==> config.mk <==
export PLATFORM = ihp-sg13g2
export DESIGN_NAME = gb_csr_ram_responder
export DESIGN_NICKNAME = d
export VERILOG_FILES = /design/src/rtl/gb_csr_ram_responder.sv
export SDC_FILE = /design/constraint.sdc
export NUM_CORES = 1
export LEC_CHECK = 0
export BUFFER_PORTS_ARGS = -buffer_cell sg13g2_buf_2
export CAP_MARGIN = 20
export CORE_ASPECT_RATIO = 0.75
export CORE_MARGIN = 20
export CORE_UTILIZATION = 54
export DETAILED_ROUTE_END_ITERATION = 6
export PLACE_DENSITY = 0.74
export SLEW_MARGIN = 5
export SYNTH_ARGS = -nofsm -noshare
export SYNTH_HDL_FRONTEND = slang
export SYNTH_SLANG_ARGS = --single-unit
==> constraint.sdc <==
create_clock -name gb_clk -period 3.1 [get_ports gb_clk]
set_input_delay 0 -clock gb_clk [delete_from_list [all_inputs] [get_ports gb_clk]]
set_output_delay 0 -clock gb_clk [all_outputs]
set_load 0.02 [all_outputs]
==> src/rtl/gb_csr_ram_responder.sv <==
// rtl/gb_csr_ram_responder.sv - Ghostbus responder: CSR bank plus RAM window
// Decodes one aligned address window and returns read data a fixed number of cycles after the read strobe.
module gb_csr_ram_responder #(
    parameter logic [23:0] BASE_ADDR  = 24'h000100,
    parameter int          WIN_AW     = 6,
    parameter logic [31:0] ID_VALUE   = 32'h6b505201,
    parameter int          CTRL_DW    = 8,
    parameter int          RAM_AW     = 4,
    parameter int          RAM_DW     = 8,
    parameter int          READ_DELAY = 3
) (
    input  logic               gb_clk,
    input  logic               gb_rst,
    input  logic [23:0]        gb_addr,
    input  logic [31:0]        gb_wdata,
    input  logic               gb_wen,
    input  logic               gb_rstb,
    output logic [31:0]        gb_rdata,
    output logic [CTRL_DW-1:0] ctrl,
    output logic               strobe,
    input  logic [31:0]        status_in
);

    localparam logic [WIN_AW-1:0] OFF_ID      = WIN_AW'(0);
    localparam logic [WIN_AW-1:0] OFF_SCRATCH = WIN_AW'(1);
    localparam logic [WIN_AW-1:0] OFF_CTRL    = WIN_AW'(2);
    localparam logic [WIN_AW-1:0] OFF_STROBE  = WIN_AW'(3);
    localparam logic [WIN_AW-1:0] OFF_WRCNT   = WIN_AW'(4);
    localparam logic [WIN_AW-1:0] OFF_RDCNT   = WIN_AW'(5);
    localparam logic [WIN_AW-1:0] OFF_STATUS  = WIN_AW'(6);
    localparam int                RAM_WORDS   = 2 ** RAM_AW;

    logic              hit;
    logic [WIN_AW-1:0] off;
    logic              is_ram;
    logic [RAM_AW-1:0] ram_idx;
    logic              wr;
    logic              rd;

    logic [31:0]        scratch_q, scratch_d;
    logic [CTRL_DW-1:0] ctrl_q, ctrl_d;
    logic               strobe_q, strobe_d;
    logic [15:0]        wr_cnt_q, wr_cnt_d;
    logic [15:0]        rd_cnt_q, rd_cnt_d;
    logic [31:0]        rd_data_d;
    logic [31:0]        pipe_q [READ_DELAY];
    logic [RAM_DW-1:0]  ram_q [RAM_WORDS];

    assign hit     = (gb_addr[23:WIN_AW] == BASE_ADDR[23:WIN_AW]);
    assign off     = gb_addr[WIN_AW-1:0];
    assign is_ram  = off[WIN_AW-1];
    assign ram_idx = off[RAM_AW-1:0];
    assign wr      = gb_wen & hit;
    assign rd      = gb_rstb & hit;

    // Read data is selected from pre-write state, giving read-before-write on collisions.
    always_comb begin
        rd_data_d = 32'h0;
        if (rd) begin
            if (is_ram) begin
                rd_data_d = 32'(ram_q[ram_idx]);
            end else begin
                case (off)
                    OFF_ID:      rd_data_d = ID_VALUE;
                    OFF_SCRATCH: rd_data_d = scratch_q;
                    OFF_CTRL:    rd_data_d = 32'(ctrl_q);
                    OFF_WRCNT:   rd_data_d = 32'(wr_cnt_q);
                    OFF_RDCNT:   rd_data_d = 32'(rd_cnt_q);
                    OFF_STATUS:  rd_data_d = status_in;
                    default:     rd_data_d = 32'h0;
                endcase
            end
        end
    end

    always_comb begin
        scratch_d = scratch_q;
        ctrl_d    = ctrl_q;
        strobe_d  = 1'b0;
        wr_cnt_d  = wr_cnt_q;
        rd_cnt_d  = rd_cnt_q;
        if (wr) begin
            wr_cnt_d = wr_cnt_q + 16'd1;
            if (!is_ram) begin
                case (off)
                    OFF_SCRATCH: scratch_d = gb_wdata;
                    OFF_CTRL:    ctrl_d    = gb_wdata[CTRL_DW-1:0];
                    OFF_STROBE:  strobe_d  = 1'b1;
                    default:     ;
                endcase
            end
        end
        if (rd) begin
            rd_cnt_d = rd_cnt_q + 16'd1;
        end
    end

    always_ff @(posedge gb_clk) begin
        if (gb_rst) begin
            scratch_q <= 32'h0;
            ctrl_q    <= '0;
            strobe_q  <= 1'b0;
            wr_cnt_q  <= 16'h0;
            rd_cnt_q  <= 16'h0;
        end else begin
            scratch_q <= scratch_d;
            ctrl_q    <= ctrl_d;
            strobe_q  <= strobe_d;
            wr_cnt_q  <= wr_cnt_d;
            rd_cnt_q  <= rd_cnt_d;
        end
    end

    // Idle stages carry zero so the output can be OR-combined with other responders.
    always_ff @(posedge gb_clk) begin
        if (gb_rst) begin
            for (int i = 0; i < READ_DELAY; i++) begin
                pipe_q[i] <= 32'h0;
            end
        end else begin
            pipe_q[0] <= rd_data_d;
            for (int i = 1; i < READ_DELAY; i++) begin
                pipe_q[i] <= pipe_q[i-1];
            end
        end
    end

    always_ff @(posedge gb_clk) begin
        if (wr && is_ram && !gb_rst) begin
            ram_q[ram_idx] <= gb_wdata[RAM_DW-1:0];
        end
    end

    assign gb_rdata = pipe_q[READ_DELAY-1];
    assign ctrl     = ctrl_q;
    assign strobe   = strobe_q;

endmodule

==> results of run 1 <==
layout by cell type (no fill, tap or decap), types with 9 or more instances in the layout:
cell type      instances
nand2_1              103
buf_8                  9
mux2_1               135
buf_16                41
xnor2_1               13
nand4_1               18
dlygate4sd3_1         55
tiehi                297
xor2_1                11
nor3_2                10
nor3_1                 9
buf_1                 87
mux4_1                32
nor2b_1               78
a21oi_1               60
nor2_1                30
dfrbpq_1             297
and4_1                 9
and3_1                10
inv_1                 10
buf_2                134
a22oi_1               57
nand3_1               28
nor2_2                 9
worst max-delay path: stages:
cell and delay (ns):
dlygate4sd3_1 0.36, buf_2 0.10, nor4_2 0.23, and2_1 0.25
and3_1 0.27, buf_1 0.17, buf_1 0.19, buf_1 0.20
nand2_1 0.12, a21oi_1 0.11
power breakdown:
part	switching [mW]	total, mW	internal, mW
clock	1.11	3.24	2.13
sequential	0.00000123	5.19	5.19
combinational	0.146	0.275	0.129
total	1.25	8.70	7.45
area by class of cell:
type	count	area, µm²
clock buffer	50	2072
clock inverter	1	5.443
fill	1998	14580
inverter	9	48.99
multi-input combinational	665	8606
sequential	297	14550
tie	297	2156
timing repair buffer	276	2745
kinds of logic (layout without fill, tap and decap cells):
logic type,count (synthesis),after routing,synth area share
AO/OA/AOI/OAI,140,140,0.05909
XOR/XNOR,24,24,0.01410
AND/OR/NAND/NOR,334,334,0.1265
flip-flops,297,297,0.5887
buffers and inverters,152,336,0.06285
other,1,297,0.0002937
multiplexers,167,167,0.1484
final timing paths:
path / startpoint / end / slack [ns] / cells past startpoint
max: gb_addr[4] / scratch_q[19]$_SDFFE_PP0P_ / 1.28 / 10
min: status_in[13] / pipe_q[0][13]$_SDFF_PP0_ / -0.002 / 3
max reg2reg: wr_cnt_q[0]$_SDFFE_PP0P_ / wr_cnt_q[12]$_SDFFE_PP0P_ / 1.73 / 5
min reg2reg: pipe_q[0][56]$_SDFF_PP0_ / pipe_q[0][88]$_SDFF_PP0_ / 0.25 / 1
metal layers:
layer   global-route usage  up-vias
Metal2              0.2032     4091
Metal4            0.001257        2
Metal5                   0        -
Metal3              0.1713      203
Metal1                   -     4804
registers in the layout (all words and copies together) (netlist names):
name	count
ram_q	128
pipe_q	96
strobe	1
scratch_q	32
rd_cnt_q	16
ctrl	8
wr_cnt_q	16
repair_timing:
action | in CTS | in global routing
gates resized for setup | 0 | 0
endpoints found under the hold margin | 73 | 0
setup buffers | 0 | 0
setup endpoints to repair | 0 | 0
hold buffers | 55 | 0
==> impl_metrics.yaml, run 1 <==
sta:
  clock_skew_ns: 0.007133
  fin_ws_ns: 1.276
  slew_violations: 0
  rsz0062_at_grt: "false"
  slew_headroom: 0.6711
  hold_viol_final: 1
  period_needed_ns: 1.824
  tns_ns: 0
  worst_slew_pin_slew_ns: 0.8247
  drv_fanout: 0
  finalSetupViolCount: 0
  fmax_ghz: 0.5482
  period_share: 0.5885
  whs_ns: -0.001669
synthesis:
  synthTopCellsByCount: "297 x dfrbpq_1, 135 x mux2_1, 103 x nand2_1"
  yosysTopAreaCell: "dfrbpq_1"
  synth-main-ff-cell: "dfrbpq_1"
  ys_warn_count: 2
  syn-mean-instance-area_um2: 22.17
  synth-seq-cells: 297
  syn_area_um2: 24720
  synth_top_cell_area_share: 0.5887
  synth_area_leaders: "dfrbpq_1 59%, mux2_1 9.9%, mux4_1 4.9%"
  synthMostInstantiatedCell: "dfrbpq_1"
  synth_cells: 1115
  seq_area_frac_synth: 0.5887
  ys_types: 36
hold_path:
  hold_path.class: "input port to flop"
placement:
  place_ws_ns: 1.103
  gp_congestion: 0.5377
  place_inst: 1489
  dpl-instance-area_um2: 27210
  numPortBuffers: 132
  hpwl_mm: 34.60
setup_path:
  path_max_fanout: 8
  cp-end-kind: "flop"
  cp.arrival_ns: 1.99
  crit_required_ns: 3.26
  worst-setup-path-type: "input port to flop"
  startpoint_type: "input port"
clock_tree:
  clk_pin_slew_ns: 0.02
  cts_tree: "done"
  cts.path.max_buffers: 3
  cts-root-buf: "buf_8"
  clk_latency_ns: 0.30
  htree_levels: 3
  clock-sinks: 297
  cts_buffers: 47
floorplan:
  num_io_pins: 133
  nWellTaps: 0
  start_util: 0.5521
  die_w_um: 287.0
  dieArea_um2: 64660
  core_um2: 44760
  die_h_um: 225.3
  rows: 48
drt:
  post-route-drc-count: 0
  wl_metal3_mm: 23.02
  antenna_left: 0
  routed_via_density: 5.705
  highest_layer: "Metal5"
  drtIter0Drc: 362
  wl_per_cell_um: 29.08
  drt_wl_total_mm: 46.39
  dr_wl_metal4_mm: 1.388
  metal2_length_mm: 21.94
  vias: 9100
  first_pass_iters: 4
cells_and_area:
  finalNonFillerCells: 1595
  fin_nets: 1685
  drive_above_1_share: 0.1386
  final_cell_area_um2: 30180
  final_util: 0.6742
  antenna_cells: 0
  syn_to_final_growth_pct: 22.12
status:
  status: "finished with violations"
  failed_checks: "negative hold slack"
power:
  power.total_mw: 8.704
  ir_drop_mv: 4.291
  power.density_nw_per_um2: 288.4
  power_leakage_nw: 1107
global_route:
  grt_start_max_net_pins: 9
  grt_usage: 0.09333
  grt_pass1_vias: 9805
  grt.overflow.total: 0
  grt_pass1_wl_mm: 70.28
  antenna_found_initial: 0
run:
  drv_cap: 0
No activity file was read; power rests on OpenSTA's default activity.
==> inputs of run 2 (changes only) <==
CORE_UTILIZATION = 53   (was 54)
PLACE_DENSITY = 0.76   (was 0.74)
clock period = 1.55 ns   (was 3.1 ns; I/O delays follow)
==> impl_metrics.yaml, run 2 (synthesis gave the netlist of run 1 again) <==
floorplan:
  nWellTaps: 0
  num_io_pins: 133
  start_util: 0.5468
  rows: 48
  die_h_um: 227.0
  core_um2: 45200
  die_w_um: 289.4
  dieArea_um2: 65690
sta:
  period_needed_ns: 1.315
  worst_slew_pin_slew_ns: 0.3090
  rsz0062_at_grt: "false"
  tns_ns: 0
  finalSetupViolCount: 0
  clock_skew_ns: 0.009408
  slew_violations: 0
  drv_fanout: 0
  fmax_ghz: 0.7605
  slew_headroom: 0.8768
  fin_ws_ns: 0.2351
  period_share: 0.8483
  hold_viol_final: 0
  whs_ns: 0.02079
setup_path:
  startpoint_type: "flop"
  cp.arrival_ns: 1.50
  r2r_cells: 6
  reg2reg_to: "rd_cnt_q[8]$_SDFFE_PP0P_"
  reg2reg_from: "rd_cnt_q[2]$_SDFFE_PP0P_"
  worst-setup-path-type: "flop to flop"
  cp-end-kind: "flop"
  path_max_fanout: 6
  reg2reg_slack_ns: 0.24
  crit_required_ns: 1.73
drt:
  antenna_left: 0
  drtIter0Drc: 411
  metal2_length_mm: 22.54
  routed_via_density: 5.684
  highest_layer: "Metal5"
  vias: 9287
  post-route-drc-count: 0
  dr_wl_metal4_mm: 1.906
  wl_metal3_mm: 22.37
  wl_per_cell_um: 28.69
  drt_wl_total_mm: 46.87
  first_pass_iters: 4
clock_tree:
  cts_tree: "done"
  cts-root-buf: "buf_8"
  clk_pin_slew_ns: 0.03
  htree_levels: 3
  cts_buffers: 47
  clock-sinks: 297
  post-cts-setup-buffers: 0
  cts.path.max_buffers: 3
  clk_latency_ns: 0.30
  cts_resized: 0
cells_and_area:
  fin_nets: 1724
  top_regs: "ram_q x128, pipe_q x96, scratch_q x32"
  antenna_cells: 0
  final_cell_mix: "297 x dfrbpq_1, 297 x tiehi, 156 x buf_2"
  regMostFlops: "ram_q"
  finalNonFillerCells: 1634
  final_util: 0.6772
  syn_to_final_growth_pct: 23.85
  final_cell_area_um2: 30610
  largest_reg_flops: 128
  drive_above_1_share: 0.1530
global_route:
  grt_pass1_wl_mm: 70.44
  antenna_found_initial: 0
  grt_pass1_vias: 9883
  grt_usage: 0.09203
  grt_start_max_net_pins: 9
  grt.overflow.total: 0
placement:
  numPortBuffers: 132
  place_ws_ns: 0.07579
  place_inst: 1527
  gp_congestion: 0.5557
  hpwl_mm: 35.03
  dpl-instance-area_um2: 27620
power:
  ir_drop_mv: 6.757
  power_leakage_nw: 1108
  power.total_mw: 17.40
  power.density_nw_per_um2: 568.3
hold_path:
  hold_path.class: "input port to flop"
  hp-start: "gb_addr[4]"
  whs_endpoint: "strobe$_SDFF_PP0_"
  min_path_cells: 4
run:
  drv_cap: 0
status:
  status: "complete, no violations"
## run 2: critical path, cell delays in order (launching register included)
cell and delay [ns]:
dfrbpq_1 0.25, and4_1 0.19, and4_1 0.26, buf_1 0.15, nand4_1 0.16, xor2_1 0.13, nor2_1 0.05
## run 2: how the worst max path moves through the flow
stage	start	end	cells past startpoint
after floorplan	rd_cnt_q[3]$_SDFFE_PP0P_	rd_cnt_q[15]$_SDFFE_PP0P_	7
after global placement	gb_addr[19]	ram_q[12][5]$_DFFE_PP_	8
after detailed placement	gb_addr[19]	ram_q[12][5]$_DFFE_PP_	8
after CTS	rd_cnt_q[1]$_SDFFE_PP0P_	rd_cnt_q[8]$_SDFFE_PP0P_	6
after global routing	rd_cnt_q[1]$_SDFFE_PP0P_	rd_cnt_q[8]$_SDFFE_PP0P_	6
final	rd_cnt_q[2]$_SDFFE_PP0P_	rd_cnt_q[8]$_SDFFE_PP0P_	6
## run 2: timing repair
action,4_1_cts,5_1_grt
hold buffers,55,1
setup endpoints to repair,0,0
hold endpoints to repair,78,1
## run 2: cell type report
type	instances	area, µm²
clock buffers	50	2072
clock inverters	1	5.443
fillers	2040	14590
flip-flops and latches	297	14550
repair buffers	315	3173
inverters	9	48.99
multi-input cells	665	8606
tie cells	297	2156
## run 2: power by group
group / total [mW] / switching (mW) / internal (mW)
Clock: 6.45 / 2.20 / 4.26
Combinational: 0.561 / 0.294 / 0.266
Sequential: 10.4 / 0.00000244 / 10.4
## run 2: per-layer routing
| layer | vias up | global-route usage |
|---|---|---|
| Metal4 | 10 | 0.007132 |
| Metal1 | 4885 | - |
| Metal5 | - | 0 |
| Metal3 | 245 | 0.1598 |
| Metal2 | 4147 | 0.2068 |
==> inputs of run 3 (changes only) <==
CORE_UTILIZATION = 54   (was 53)
PLACE_DENSITY = 0.74   (was 0.76)
clock period = 1.25 ns   (was 1.55 ns; I/O delays follow)
==> impl_metrics.yaml, run 3 (synthesis gave the netlist of run 1 again) <==
cells_and_area:
  top_regs: "ram_q x128, pipe_q x96, scratch_q x32"
  drive_above_1_share: 0.1692
  regMostFlops: "ram_q"
  final_cell_area_um2: 31350
  final_cell_mix: "297 x tiehi, 295 x dfrbpq_1, 157 x buf_2"
  antenna_cells: 0
  fin_nets: 1774
  largest_reg_flops: 128
  syn_to_final_growth_pct: 26.82
  final_common_cell: "tiehi"
placement:
  place_ws_ns: -0.08001
  dpl-instance-area_um2: 28380
  numPortBuffers: 132
  hpwl_mm: 35.88
  gp_congestion: 0.5419
setup_path:
  reg2reg_to: "rd_cnt_q[15]$_SDFFE_PP0P_"
  path_max_fanout: 3
  startpoint_type: "flop"
  r2r_cells: 6
  cp-end-kind: "flop"
  reg2reg_slack_ns: 0.06
  worst-setup-path-type: "flop to flop"
  cp.arrival_ns: 1.37
  reg2reg_from: "rd_cnt_q[10]$_SDFFE_PP0P_"
  crit_required_ns: 1.43
power:
  power_leakage_nw: 1065
  power.total_mw: 21.61
  ir_drop_mv: 8.884
  power.density_nw_per_um2: 689.3
global_route:
  grt.overflow.total: 0
  grt_start_max_net_pins: 9
  grt_pass1_wl_mm: 72.52
  antenna_found_initial: 0
  grt_usage: 0.09598
  grt_pass1_vias: 10170
clock_tree:
  clk_pin_slew_ns: 0.03
  cts_buffers: 47
  cts_tree: "done"
  htree_levels: 3
  cts-root-buf: "buf_8"
  clk_latency_ns: 0.31
  clock-sinks: 297
  cts.path.max_buffers: 3
run:
  drv_cap: 0
sta:
  period_share: 0.9501
  tns_ns: 0
  hold_viol_final: 0
  slew_violations: 0
  drv_fanout: 0
  worst_slew_pin_slew_ns: 0.2848
  fin_ws_ns: 0.06243
  slew_headroom: 0.8864
  fmax_ghz: 0.8421
  period_needed_ns: 1.188
  rsz0062_at_grt: "false"
  clock_skew_ns: 0.006442
  finalSetupViolCount: 0
hold_path:
  whs_endpoint: "pipe_q[0][10]$_SDFF_PP0_"
  hold_path.class: "input port to flop"
  hp-start: "status_in[10]"
  min_path_cells: 3
status:
  status: "complete, no violations"
floorplan:
  die_h_um: 225.3
  num_io_pins: 133
  dieArea_um2: 64660
  start_util: 0.5521
  nWellTaps: 0
  core_um2: 44760
  die_w_um: 287.0
  rows: 48
drt:
  wl_per_cell_um: 28.19
  first_pass_iters: 4
  antenna_left: 0
  routed_via_density: 5.632
  vias: 9484
  post-route-drc-count: 0
  drtIter0Drc: 370
  drt_wl_total_mm: 47.48
[run 3: cell count changes in the layout (fill, tap and decap cells not counted), sizes merged]
cell and delta:
dlygate4sd3 -5, buf +55
[run 3: worst max-delay path by stage]
stage | from | end | slack [ns] | cells after the start
6_report | rd_cnt_q[10]$_SDFFE_PP0P_ | rd_cnt_q[15]$_SDFFE_PP0P_ | 0.06 | 6
5_1_grt | rd_cnt_q[4]$_SDFFE_PP0P_ | rd_cnt_q[9]$_SDFFE_PP0P_ | 0.002 | 6
4_1_cts | rd_cnt_q[4]$_SDFFE_PP0P_ | rd_cnt_q[9]$_SDFFE_PP0P_ | 0.02 | 6
3_5_place_dp | gb_addr[19] | ram_q[2][4]$_DFFE_PP_ | -0.08 | 9
3_3_place_gp | gb_addr[19] | ram_q[12][2]$_DFFE_PP_ | -0.05 | 8
2_1_floorplan | rd_cnt_q[3]$_SDFFE_PP0P_ | rd_cnt_q[15]$_SDFFE_PP0P_ | 0.07 | 7
[run 3: worst max-delay path: stages, from the launching register on]
cell	delay, ns
dfrbpq_1	0.22
and4_1	0.22
and4_1	0.20
nand4_1	0.14
buf_1	0.12
o21ai_1	0.09
a21oi_1	0.08
[run 3: layout make-up]
class	count	area, µm²
inverters	9	48.99
clock buffers	50	2072
flip-flops and latches	297	14550
multi-input cells	665	8609
tie cells	297	2156
clock inverters	1	5.443
fillers	1900	13420
repair buffers	365	3901
[run 3: repair_timing]
item,4_1_cts,5_1_grt
endpoints found under the hold margin,70,0
gates resized for setup,0,4
setup buffers,0,7
hold buffers,51,0
endpoints found under the setup margin,0,8
[run 3: routing by layer]
metal / track usage / routed length, µm / vias up
Metal1: - / - / 4985
Metal5: 0.001715 / 232 / -
Metal4: 0.0005294 / 1286 / 7
Metal3: 0.1703 / 22750 / 240
Metal2: 0.2148 / 23210 / 4252
[run 3: power by group]
group	switching, mW	internal, mW
sequential	0.00000288	12.9
clock	2.75	5.28
combinational	0.375	0.332
[run 3: per-stage QoR]
| step | hold WS, ns | std cells | util |
|---|---|---|---|
| 6_report | 0.01211 | 1684 | 0.7002 |
| 3_3_place_gp | 0.1701 | 1575 | 0.6339 |
| 5_1_grt | 0.01067 | 1684 | 0.7002 |
| 4_1_cts | 0.00004227 | 1677 | 0.6989 |
| 2_1_floorplan | 0.1104 | 1411 | - |
| 3_5_place_dp | 0.1717 | 1575 | 0.6339 |
